### src/rtl/stage_sequencer_if.sv
// stage_sequencer_if
// Bundles the control/status signals between the stage sequencer and the
// stages and core around it.
//   master : the sequencer. It drives the stage enables, pc and status, and
//            receives run, stage_done, skip_mask, next_pc, flush and flush_pc.
//   slave  : the surrounding core and stages. It has the opposite directions.
interface stage_sequencer_if #(
  parameter int NUM_STAGES = 5,
  parameter int ADDR_W     = 32,
  parameter int CNT_W      = 32
);
  localparam int STAGE_W = $clog2(NUM_STAGES);

  logic                  run;
  logic [NUM_STAGES-1:0] stage_en;
  logic [NUM_STAGES-1:0] stage_done;
  logic [NUM_STAGES-1:0] skip_mask;
  logic [ADDR_W-1:0]     next_pc;
  logic                  flush;
  logic [ADDR_W-1:0]     flush_pc;
  logic [ADDR_W-1:0]     pc;
  logic [STAGE_W-1:0]    cur_stage;
  logic                  busy;
  logic                  retire;
  logic [CNT_W-1:0]      instret;
  logic                  timeout_err;
  logic [STAGE_W-1:0]    err_stage;

  modport master (
    input  run, stage_done, skip_mask, next_pc, flush, flush_pc,
    output stage_en, pc, cur_stage, busy, retire, instret, timeout_err, err_stage
  );

  modport slave (
    output run, stage_done, skip_mask, next_pc, flush, flush_pc,
    input  stage_en, pc, cur_stage, busy, retire, instret, timeout_err, err_stage
  );
endinterface

### src/rtl/stage_sequencer.sv
// stage_sequencer
// Parametrised multi-cycle control sequencer. It steps through NUM_STAGES
// stages one at a time. Each stage gets a one-cycle enable pulse, and the
// sequencer then waits for that stage's done. Stages set in skip_mask are
// bypassed. The sequencer also handles flush/redirect, run gating at
// instruction boundaries, a wait timeout with a sticky error, and a
// retired-instruction counter. It owns the architectural pc.
// Ports:
//   clk  : clock
//   rst  : synchronous active-high reset
//   bus  : stage_sequencer_if.master
//            in : run, stage_done, skip_mask, next_pc, flush, flush_pc
//            out: stage_en, pc, cur_stage, busy, retire, instret,
//                 timeout_err, err_stage
module stage_sequencer #(
  parameter int                NUM_STAGES = 5,
  parameter int                ADDR_W     = 32,
  parameter logic [ADDR_W-1:0] RESET_PC   = '0,
  parameter int                TIMEOUT    = 1024,
  parameter int                CNT_W      = 32
) (
  input  logic                    clk,
  input  logic                    rst,
  stage_sequencer_if.master       bus
);

  localparam int STAGE_W = $clog2(NUM_STAGES);
  // The wait counter only has to reach TIMEOUT-1.
  localparam int WCNT_W  = (TIMEOUT > 1) ? $clog2(TIMEOUT) : 1;

  localparam logic [1:0] S_IDLE  = 2'd0;
  localparam logic [1:0] S_ISSUE = 2'd1;
  localparam logic [1:0] S_WAIT  = 2'd2;
  localparam logic [1:0] S_ERROR = 2'd3;

  logic [1:0]         state_q,     state_d;
  logic [ADDR_W-1:0]  pc_q,        pc_d;
  logic [STAGE_W-1:0] cur_stage_q, cur_stage_d;
  logic               retire_q,    retire_d;
  logic [CNT_W-1:0]   instret_q,   instret_d;
  logic [STAGE_W-1:0] err_stage_q, err_stage_d;
  logic [WCNT_W-1:0]  wait_cnt_q,  wait_cnt_d;

  logic [STAGE_W:0]   nxt;          // {found, index}
  logic               cur_done;
  logic               wait_expired;

  // Finds the lowest stage above cur that is not skipped.
  // The descending scan lets the lowest match be written last.
  function automatic logic [STAGE_W:0] find_next(
    input logic [STAGE_W-1:0]    cur,
    input logic [NUM_STAGES-1:0] mask
  );
    logic [STAGE_W:0] r;
    r = '0;
    for (int j = NUM_STAGES - 1; j >= 1; j--) begin
      if ((j > int'(cur)) && !mask[j]) begin
        r = {1'b1, STAGE_W'(j)};
      end
    end
    return r;
  endfunction

  always_comb begin
    nxt          = find_next(cur_stage_q, bus.skip_mask);
    // Only the bit of the current stage is looked at.
    cur_done     = bus.stage_done[cur_stage_q];
    wait_expired = (TIMEOUT > 0) && (wait_cnt_q == WCNT_W'(TIMEOUT - 1));
  end

  always_comb begin
    state_d     = state_q;
    pc_d        = pc_q;
    cur_stage_d = cur_stage_q;
    retire_d    = 1'b0;
    instret_d   = instret_q;
    err_stage_d = err_stage_q;
    wait_cnt_d  = wait_cnt_q;

    // Flush takes priority over done and timeout in every live state.
    // An enable pulse already out in this cycle is not withdrawn.
    if (bus.flush && (state_q != S_ERROR)) begin
      pc_d        = bus.flush_pc;
      cur_stage_d = '0;
      state_d     = bus.run ? S_ISSUE : S_IDLE;
    end else begin
      case (state_q)
        S_IDLE: begin
          if (bus.run) begin
            cur_stage_d = '0;
            state_d     = S_ISSUE;
          end
        end
        S_ISSUE: begin
          wait_cnt_d = '0;
          state_d    = S_WAIT;
        end
        S_WAIT: begin
          if (cur_done) begin
            if (nxt[STAGE_W]) begin
              cur_stage_d = nxt[STAGE_W-1:0];
              state_d     = S_ISSUE;
            end else begin
              // Last executed stage is done, so the instruction retires here.
              // run is sampled at this boundary, which lets the next
              // instruction start back-to-back.
              pc_d        = bus.next_pc;
              retire_d    = 1'b1;
              instret_d   = instret_q + CNT_W'(1);
              cur_stage_d = '0;
              state_d     = bus.run ? S_ISSUE : S_IDLE;
            end
          end else if (wait_expired) begin
            err_stage_d = cur_stage_q;
            state_d     = S_ERROR;
          end else begin
            wait_cnt_d = wait_cnt_q + WCNT_W'(1);
          end
        end
        default: begin
          // ERROR is sticky until rst.
          state_d = S_ERROR;
        end
      endcase
    end
  end

  always_ff @(posedge clk) begin
    if (rst) begin
      state_q     <= S_IDLE;
      pc_q        <= RESET_PC;
      cur_stage_q <= '0;
      retire_q    <= 1'b0;
      instret_q   <= '0;
      err_stage_q <= '0;
      wait_cnt_q  <= '0;
    end else begin
      state_q     <= state_d;
      pc_q        <= pc_d;
      cur_stage_q <= cur_stage_d;
      retire_q    <= retire_d;
      instret_q   <= instret_d;
      err_stage_q <= err_stage_d;
      wait_cnt_q  <= wait_cnt_d;
    end
  end

  // stage_en is decoded from state, so a reset drops it in the next cycle.
  assign bus.stage_en    = (state_q == S_ISSUE)
                           ? ({{(NUM_STAGES-1){1'b0}}, 1'b1} << cur_stage_q)
                           : '0;
  assign bus.pc          = pc_q;
  assign bus.cur_stage   = cur_stage_q;
  assign bus.busy        = (state_q == S_ISSUE) || (state_q == S_WAIT);
  assign bus.retire      = retire_q;
  assign bus.instret     = instret_q;
  assign bus.timeout_err = (state_q == S_ERROR);
  assign bus.err_stage   = err_stage_q;

endmodule
### src/flat_wrapper.sv
// flat-port wrapper written by rule: the top's interface ports become plain ports
module stage_sequencer_flat 
#(
  parameter int                NUM_STAGES = 5,
  parameter int                ADDR_W     = 32,
  parameter logic [ADDR_W-1:0] RESET_PC   = '0,
  parameter int                TIMEOUT    = 1024,
  parameter int                CNT_W      = 32
)
  (clk, rst, bus_run, bus_stage_done, bus_skip_mask, bus_next_pc, bus_flush, bus_flush_pc, bus_stage_en, bus_pc, bus_cur_stage, bus_busy, bus_retire, bus_instret, bus_timeout_err, bus_err_stage);
  stage_sequencer_if #(.NUM_STAGES(NUM_STAGES), .ADDR_W(ADDR_W), .CNT_W(CNT_W)) bus_i ();
  input  logic clk;
  input  logic rst;
  input wire logic [$bits(bus_i.run)-1:0] bus_run;
  input wire logic [$bits(bus_i.stage_done)-1:0] bus_stage_done;
  input wire logic [$bits(bus_i.skip_mask)-1:0] bus_skip_mask;
  input wire logic [$bits(bus_i.next_pc)-1:0] bus_next_pc;
  input wire logic [$bits(bus_i.flush)-1:0] bus_flush;
  input wire logic [$bits(bus_i.flush_pc)-1:0] bus_flush_pc;
  output wire logic [$bits(bus_i.stage_en)-1:0] bus_stage_en;
  output wire logic [$bits(bus_i.pc)-1:0] bus_pc;
  output wire logic [$bits(bus_i.cur_stage)-1:0] bus_cur_stage;
  output wire logic [$bits(bus_i.busy)-1:0] bus_busy;
  output wire logic [$bits(bus_i.retire)-1:0] bus_retire;
  output wire logic [$bits(bus_i.instret)-1:0] bus_instret;
  output wire logic [$bits(bus_i.timeout_err)-1:0] bus_timeout_err;
  output wire logic [$bits(bus_i.err_stage)-1:0] bus_err_stage;
  assign bus_i.run = bus_run;
  assign bus_i.stage_done = bus_stage_done;
  assign bus_i.skip_mask = bus_skip_mask;
  assign bus_i.next_pc = bus_next_pc;
  assign bus_i.flush = bus_flush;
  assign bus_i.flush_pc = bus_flush_pc;
  assign bus_stage_en = bus_i.stage_en;
  assign bus_pc = bus_i.pc;
  assign bus_cur_stage = bus_i.cur_stage;
  assign bus_busy = bus_i.busy;
  assign bus_retire = bus_i.retire;
  assign bus_instret = bus_i.instret;
  assign bus_timeout_err = bus_i.timeout_err;
  assign bus_err_stage = bus_i.err_stage;
  stage_sequencer #(.NUM_STAGES(NUM_STAGES), .ADDR_W(ADDR_W), .RESET_PC(RESET_PC), .TIMEOUT(TIMEOUT), .CNT_W(CNT_W)) u_core (.clk(clk), .rst(rst), .bus(bus_i));
endmodule
### config.mk
export PLATFORM = ihp-sg13g2
export DESIGN_NAME = stage_sequencer_flat
export DESIGN_NICKNAME = d
export VERILOG_FILES = /design/src/rtl/stage_sequencer_if.sv /design/src/rtl/stage_sequencer.sv /design/src/flat_wrapper.sv
export SDC_FILE = /design/constraint.sdc
export NUM_CORES = 1
export LEC_CHECK = 0
export BUFFER_PORTS_ARGS = -buffer_cell sg13g2_buf_2
export CAP_MARGIN = 40
export CORE_AREA = 20 20 189 192
export DETAILED_ROUTE_END_ITERATION = 8
export DIE_AREA = 0 0 209 212
export SYNTH_ARGS = -nofsm -noshare
export SYNTH_HDL_FRONTEND = slang
export SYNTH_SLANG_ARGS = --single-unit
### constraint.sdc
create_clock -name clk -period 1.35 [get_ports clk]
set_input_delay 0.3375 -clock clk [delete_from_list [all_inputs] [get_ports clk]]
set_output_delay 0.3375 -clock clk [all_outputs]
set_load 0.01 [all_outputs]
; Word-level counts from Yosys, hierarchy flattened
; Index checks and enable logic that the tools add are counted.
[totals]
reg_bits = 83
word_cells = 80
[op_classes]
addsub = 2
order_cmp = 5
eq_ne = 12
shifts = 1
n_mux = 26
bitwise = 4
reduce_logical = 23
[ops]
columns = operator, n
row1 = 32-bit 2-to-1 mux, 4
row2 = "32-bit by 1-bit adder with 32-bit output, second input constant", 1
row3 = 10-bit 2-to-1 mux, 2
row4 = 10-bit one-hot mux with 2 select lines, 1
row5 = 4-bit 2-to-1 mux, 4
row6 = 4-bit AND reduction, 3
row7 = "10-bit by 1-bit adder with 10-bit output, second input constant", 1
row8 = "10-bit equality test, second input constant", 1
row9 = 2-bit 2-to-1 mux, 5
row10 = "2-bit inequality test, second input constant", 5
row11 = 3-bit 2-to-1 mux, 3
row12 = 2-bit nonzero test, 4
row13 = "2-bit by 3-bit > comparator with 1-bit output, first input constant", 2
row14 = 2-bit one-hot mux with 3 select lines, 1
row15 = 3-bit one-hot mux with 2 select lines, 1
row16 = 3-bit AND reduction, 2
row17 = 1-bit logical AND, 5
row18 = 5-bit 2-to-1 mux, 1
row19 = "1-bit by 3-bit left shift with 5-bit output, first input constant", 1
row20 = "2-bit equality test, second input constant", 2
row21 = 1-bit zero test, 4
row22 = "3-bit by 4-bit < comparator with 1-bit output, second input constant", 1
row23 = "4-bit by 1-bit inequality test with 1-bit output, second input constant", 1
row24 = 1-bit NOT, 4
row25 = other kinds (12), 14

; Depth between registers and ports, before layout
; Gate-level depths: netlist of run 1.
[depth]
word_depth = 10
depth_mapped = 10
depth_no_buf = 6

; Worst setup path after synthesis of run 1
; No wires, ideal clock.
[synth_path]
path_type = register -> register
start = register u_core.instret_q[2] (netlist: u_core.bus.instret[2])
end = register u_core.instret_q[31] (netlist: u_core.bus.instret[31])
setup_time_ns = 0.122
arrival_ns = 1.372
required_ns = 1.228
setup_slack_ns = -0.144
path_stages_with_launch = 10
n_path_buf = 3
cell_sequence = dfrbpq_1 and4_2 nand4_1 buf_4 or4_1 buf_4 or4_1 buf_4 nor3_2 mux2_1
[synth_between]
elab_chain_cells = 1
[synth_lines]
columns = element, line_no
row1 = start: declaration, stage_sequencer.sv:40  ; logic [CNT_W-1:0] instret_q, instret_d;
row2 = start signal: assignment, stage_sequencer.sv:142  ; instret_q <= instret_d;
row3 = 32-bit by 1-bit adder with 32-bit output, stage_sequencer.sv:109  ; instret_d = instret_q + CNT_W'(1);
; Every way passes these cells.
; A chain may end at the register's enable or synchronous reset.

; Final worst setup path of run 1
[layout_path]
start = register u_core.instret_q[1] (netlist: u_core.bus.instret[1])
end = register u_core.instret_q[30] (netlist: u_core.bus.instret[30])
; Same word-level chain as after synthesis.

==> flow_metrics.env, run 1 <==
export IMPL_clock_root_buffer="buf_8"
export IMPL_ir_drop_v=0.00954
export IMPL_clk_path_buf_depth=2
export IMPL_fin_util=0.481
export IMPL_synthTopCellsByArea="dfrbpq_1 48%, nor3_1 12%, o21ai_1 5.5%, xnor2_1 4.5%, nor2_1 3.6%"
export IMPL_fmax_mhz=685
export IMPL_ctsHoldBuffers=0
export IMPL_highest_layer="Metal4"
export IMPL_yosysTopAreaCell="dfrbpq_1"
export IMPL_cts_tree="built"
export IMPL_leakage_nw=997
export IMPL_rows=44
export IMPL_drt_total_wl_um=22700
export IMPL_vias_per_cell=5.31
export IMPL_cts_buffers=17
export IMPL_route_vias_total=4803
export IMPL_critical_path_required_ns=1.52
export IMPL_drc=0
export IMPL_ys_seq_area_frac=0.484
export IMPL_layout_nets=971
export IMPL_critPathTopFamily="simple AND/OR/NAND/NOR gates"
export IMPL_synth_avg_cell_area_um2=15.7
export IMPL_taps=0
export IMPL_io_buffers=154
export IMPL_path_buf_inv=2
export IMPL_synth_seq_cells=83
export IMPL_synth_cells=535
export IMPL_clock_sinks=83
export IMPL_syn2layout_area_growth_pct=60.2
export IMPL_yosys_top_cells_count="109 x nor3_1, 83 x dfrbpq_1, 51 x o21ai_1, 42 x nor2_1, 27 x nor4_1"
export IMPL_dpl_cell_area_um2=11100
export IMPL_synth_most_common_cell="nor3_1"
export IMPL_metal4_length_um=366
export IMPL_min_period_ns=1.46
export IMPL_nFillCells=1659
export IMPL_cp_data_arrival_time_ns=1.63
export IMPL_diodes=0
export IMPL_grt_max_degree=17
export IMPL_antenna_left=0
export IMPL_grt_pass1_wl_um=32300
export IMPL_finalSetupTns_ns=-0.850
export IMPL_design_area_um2=13500
export IMPL_setup_slack_ns=-0.110
export IMPL_instances_no_fill=904
export IMPL_hp_class="in -> reg"
export IMPL_synth_top_area_frac=0.484
export IMPL_path_class="reg -> reg"
export IMPL_cp_start_kind="flip-flop"
export IMPL_power_density_nw_per_um2=488
export IMPL_fp_dieH_um=212
export IMPL_dp_final_hpwl_um=17200
export IMPL_clk_pin_slew_worst_paths_ns=0.03
export IMPL_wl_per_cell_um=25.1
export IMPL_dp_cells=850
export IMPL_grt_ovfl_total=0
export IMPL_crit_chain="and4_2 -> nand4_1 -> or4_1 -> buf_1 -> nor4_2 -> buf_2 -> nand4_1 -> a21oi_1"
export IMPL_cap_viol_max_count=0
export IMPL_syn_area_um2=8410
export IMPL_crit_path_top_delay_cell="or4_1"
export IMPL_dr_wl_metal3_um=8940
export IMPL_crit_top_cell="nand4_1"
export IMPL_fin_crit_sh=1.08
export IMPL_drv_slew=0
export IMPL_p_total_mw=6.58
export IMPL_antenna_found_initial=0
export IMPL_finClkSkew_ns=0.00240
export IMPL_end_kind="flip-flop"
export IMPL_cpPeakStageDelay_ns=0.28
export IMPL_synth_flop_cell="dfrbpq_1"
export IMPL_drt_iter0_drc=216
export IMPL_violations="fanout limit, setup timing"
export IMPL_fanout_violations=1
export IMPL_htree_num_levels=4
export IMPL_status="finished with violations"
export IMPL_grt_pass1_vias=4748
export IMPL_clk_latency_ns=0.30
export IMPL_dieArea_um2=44300
export IMPL_yosysWarnings=1
export IMPL_gp_congestion=0.550
export IMPL_routedLengthmetal2_um=13400
export IMPL_maxSlewHeadroom=0.904
export IMPL_path_max_fanout=4
export IMPL_setup_viol=14
export IMPL_synthDistinctLibCells=33
export IMPL_dr_pass1_iters=4
export IMPL_drive_above_1_share=0.395
export IMPL_initial_core_util=0.300
export IMPL_ios=156
export IMPL_finalHoldViolations=0
export IMPL_core_um2=28000
export IMPL_worst_slew_pin_slew_ns=0.241
export IMPL_die_w_um=209
export IMPL_grt_total_usage=0.0650
export IMPL_grt_setup_unrepaired="yes"
==> stage by stage <==
step | hold WS, ns | setup slack [ns]
6_report | 0.206 | -0.110
5_1_grt | 0.183 | -0.245
4_1_cts | 0.189 | -0.111
3_5_place_dp | 0.291 | -0.227
3_3_place_gp | 0.288 | -0.226
2_1_floorplan | 0.292 | -0.0909
==> area by class of cell <==
class | count | area (um2) | area share
inverters | 25 | 140 | 0.0104
tie cells | 83 | 602 | 0.0447
repair buffers | 306 | 3280 | 0.244
clock buffers | 17 | 749 | 0.0556
clock inverters | 13 | 70.8 | 0.00525
flip-flops and latches | 83 | 4090 | 0.303
multi-input cells | 377 | 4540 | 0.337
==> where the power goes <==
part           switching [mW]  internal, mW
Sequential             0.0302          3.41
Combinational           0.263         0.239
Clock                   0.832          1.80
Total                    1.13          5.45
==> final timing paths <==
| kind | startpoint | to | slack [ns] | cells after the start |
|---|---|---|---|---|
| setup / recovery | u_core.bus.instret[1]$_SDFFE_PP0P_ | u_core.bus.instret[30]$_SDFFE_PP0P_ | -0.11 | 8 |
| hold / removal | bus_run | u_core.state_q[0]$_SDFFE_PP0P_ | 0.21 | 3 |
| setup reg to reg | u_core.bus.instret[1]$_SDFFE_PP0P_ | u_core.bus.instret[30]$_SDFFE_PP0P_ | -0.11 | 8 |
| hold reg to reg | u_core.bus.err_stage[2]$_SDFFE_PP0P_ | u_core.bus.err_stage[2]$_SDFFE_PP0P_ | 0.30 | 2 |
==> tightest hold or removal path, delay by kind of cell <==
| kind | cells | cell delay (ns) |
|---|---|---|
| simple gates | 1 | 0.03 |
| buf+inv | 1 | 0.07 |
| compound gates | 1 | 0.04 |
==> flip-flops by register name, summed over array words and instances (netlist names) <==
name                  count
u_core.bus.instret       32
u_core.bus.pc            32
u_core.wait_cnt_q        10
u_core.bus.cur_stage      3
u_core.bus.err_stage      3
u_core.state_q            2
u_core.bus.retire         1
==> cell usage in the layout (no fill, tap or decap), drive strengths merged <==
| cell type | instances |
|---|---|
| buf | 323 |
| nor3 | 110 |
| tiehi | 83 |
| dfrbpq | 83 |
| o21ai | 51 |
| nor2 | 42 |
| inv | 38 |
| nor4 | 28 |
| xnor2 | 26 |
| nand2 | 22 |
| nand3 | 16 |
| a21oi | 16 |
| nand4 | 10 |
| nand2b | 7 |
| a21o | 6 |
| or2 | 6 |
| nand3b | 5 |
| mux2 | 5 |
| and2 | 5 |
| and4 | 5 |
| a22oi | 4 |
| nor2b | 4 |
| and3 | 3 |
| or4 | 3 |
| or3 | 2 |
| a221oi | 1 |
==> metal layers <==
layer	vias up	track usage
Metal5	-	0
Metal4	0	0
Metal3	59	0.0941
Metal2	2148	0.176
Metal1	2596	-
==> cell families (layout without fill, tap and decap cells) <==
group	Yosys count	in the layout	share of synthesized area
flops	83	83	0.484
other cells	1	83	0.000863
simple gates	268	268	0.296
xor+xnor	26	26	0.0449
mux	5	5	0.0108
compound gates	78	78	0.0882
buf+inv	74	361	0.0755
==> repair_timing <==
item	4_1_cts	5_1_grt
resized for setup	32	146
setup buffers	8	19
setup endpoints to repair	58	82
pin swaps	9	52
endpoints found under the hold margin	0	0
Note: power is estimated with default switching activity, not from simulation.
==> run 2, diff against run 1 <==
Settings changed: CORE_AREA 20 20 189 192 to 20 20 154 157, DIE_AREA 0 0 209 212 to 0 0 174 177, PLACE_DENSITY set to 0.77.
==> run 2 against run 1 <==
The flow still finishes with violations (fanout limit, setup timing). Highest routed layer is now Metal5. Sequential share of layout area up 0.90 points. Critical path type unchanged. Clock power down 39%. Routed wire length up 6.2%.
==> flow_metrics.env, run 2 (synthesized netlist as in run 1, its figures left out) <==
export IMPL_rows=35
export IMPL_initial_core_util=0.476
export IMPL_power_density_nw_per_um2=425
export IMPL_wl_per_cell_um=26.6
export IMPL_maxSlewHeadroom=0.912
export IMPL_hold_path_cell_count=3
export IMPL_vias_per_cell=5.78
export IMPL_finClkSkew_ns=0.00393
export IMPL_fanout_violations=1
export IMPL_worstReg2RegEnd="u_core.bus.instret[31]$_SDFFE_PP0P_"
export IMPL_finalHoldViolations=0
export IMPL_antenna_found_initial=0
export IMPL_status="finished with violations"
export IMPL_setup_viol=69
export IMPL_fin_crit_sh=1.14
export IMPL_hp_class="in -> reg"
export IMPL_p_sw_frac=0.181
export IMPL_dr_pass1_iters=4
export IMPL_ctsHoldBuffers=0
export IMPL_taps=0
export IMPL_clock_sinks=83
export IMPL_end_kind="flip-flop"
export IMPL_final_seq_area_um2=4090
export IMPL_path_buf_inv=1
export IMPL_fin_util=0.742
export IMPL_htree_num_levels=4
export IMPL_gp_congestion=0.597
export IMPL_clockPowerShare=0.291
export IMPL_ff2ff_setup_slack_ns=-0.19
export IMPL_cp_start_kind="flip-flop"
export IMPL_cpPeakStageDelay_ns=0.25
export IMPL_critPathTopFamily="simple AND/OR/NAND/NOR gates"
export IMPL_grt_pass1_wl_um=33600
export IMPL_min_from="bus_run"
export IMPL_dp_cells=837
export IMPL_multi_input_area_um2=4620
export IMPL_drc=0
export IMPL_cap_viol_max_count=0
export IMPL_instances_no_fill=906
export IMPL_drive_above_1_share=0.412
export IMPL_min_period_ns=1.54
export IMPL_clk_latency_ns=0.34
export IMPL_layout_common_cells="178 x buf_2, 95 x buf_1, 88 x nor3_2"
export IMPL_clk_pin_slew_worst_paths_ns=0.04
export IMPL_drt_iter0_drc=309
export IMPL_drt_total_wl_um=24100
export IMPL_fp_dieH_um=177
export IMPL_route_vias_total=5236
export IMPL_diodes=0
export IMPL_worstSetupStartpoint="u_core.bus.instret[9]$_SDFFE_PP0P_"
export IMPL_core_um2=17700
export IMPL_cp_data_arrival_time_ns=1.76
export IMPL_syn2layout_area_growth_pct=55.7
export IMPL_dieArea_um2=30800
export IMPL_grt_setup_unrepaired="yes"
export IMPL_ios=156
export IMPL_crit_path_top_delay_cell="or4_1"
export IMPL_crit_top_cell="or4_1"
export IMPL_grt_ovfl_total=0
export IMPL_nFillCells=703
export IMPL_io_buffers=154
export IMPL_power_frac_comb=0.093
export IMPL_die_w_um=174
export IMPL_clock_root_buffer="buf_4"
export IMPL_intPower_mw=4.56
export IMPL_path_max_fanout=6
export IMPL_r2r_start="u_core.bus.instret[9]$_SDFFE_PP0P_"
export IMPL_final_common_cell="buf_2"
export IMPL_dp_final_hpwl_um=17100
export IMPL_setup_slack_ns=-0.189
export IMPL_antenna_left=0
export IMPL_grt_max_degree=17
export IMPL_drv_slew=0
export IMPL_clk_path_buf_depth=2
export IMPL_cts_tree="built"
export IMPL_ir_drop_v=0.00760
export IMPL_min_to="u_core.state_q[0]$_SDFFE_PP0P_"
export IMPL_p_sw_mw=1.01
export IMPL_path_class="reg -> reg"
export IMPL_grt_pass1_vias=5021
export IMPL_reg2reg_depth=7
export IMPL_crit_chain="and4_2 -> nand4_1 -> or4_1 -> buf_1 -> or4_1 -> nor3_2 -> mux2_1"
export IMPL_sequentialPowerShare=0.617
export IMPL_critical_path_required_ns=1.57
export IMPL_worst_slew_pin_slew_ns=0.221
export IMPL_fmax_mhz=650
export IMPL_layout_nets=973
export IMPL_cts_buffers=17
export IMPL_leakage_nw=394
export IMPL_violations="fanout limit, setup timing"
export IMPL_grt_total_usage=0.0950
## run 2: cell count changes in the layout (fill, tap and decap cells not counted), sizes merged
cell,delta
buf,+2
## run 2: worst max-delay path by stage
stage / end / slack, ns / depth (start not counted)
after floorplan: u_core.bus.instret[31]$_SDFFE_PP0P_ / -0.09 / 9
after global placement: u_core.bus.instret[17]$_SDFFE_PP0P_ / -0.15 / 10
after detailed placement: u_core.bus.instret[21]$_SDFFE_PP0P_ / -0.20 / 10
after CTS: u_core.bus.instret[30]$_SDFFE_PP0P_ / -0.1 / 8
after global routing: u_core.bus.instret[31]$_SDFFE_PP0P_ / -0.24 / 7
final: u_core.bus.instret[31]$_SDFFE_PP0P_ / -0.19 / 7
## run 2: stage by stage
step / TNS [ns] / total power [mW] / hold slack [ns] / worst slack, ns / area, um2
final: -4.33 / 5.57 / 0.174 / -0.189 / 13100
after global routing: -9.98 / 5.72 / 0.152 / -0.238 / 13100
after CTS: -0.614 / 5.49 / 0.162 / -0.0950 / 11700
after detailed placement: -7.04 / 3.87 / 0.306 / -0.195 / 10900
after global placement: -5.05 / 3.85 / 0.286 / -0.148 / 10900
after floorplan: -0.144 / 3.65 / 0.292 / -0.0909 / 9020
## run 2: what timing repair did
item	CTS	global route
setup endpoints to repair	33	81
setup buffers	9	33
gates resized for setup	32	156
pin swaps	6	50
## run 2: cell type report
cell class              instances  share of cell area
multi-input cells             377               0.353
flip-flops and latches         83               0.312
repair buffers                308               0.243
tie cells                      83              0.0460
clock buffers                  17              0.0299
inverters                      25              0.0107
clock inverters                13             0.00540
## run 2: worst reg2reg max path: cells and delay by family (launching register included)
family        cells  stage delay (ns)
flops             1             0.19
simple gates      5             0.95
buf+inv           1             0.11
mux               1             0.18
## run 2: power by group through the flow
stage,clock [mW],sequential [mW],combinational (mW)
after detailed placement,0,3.46,0.404
after global placement,0,3.46,0.392
after global routing,1.73,3.44,0.554
final,1.62,3.43,0.515
after CTS,1.63,3.43,0.424
after floorplan,0,3.47,0.182
## run 2: routing by layer
metal / vias up / routed length (um) / GRT usage / part of all wire
Metal2: 2448 / 14100 / 0.267 / 0.58
Metal1: 2599 / - / - / -
Metal4: 2 / 1380 / 0.00583 / 0.057
Metal3: 187 / 8660 / 0.127 / 0.36
Metal5: - / 6 / 0 / 0.00025
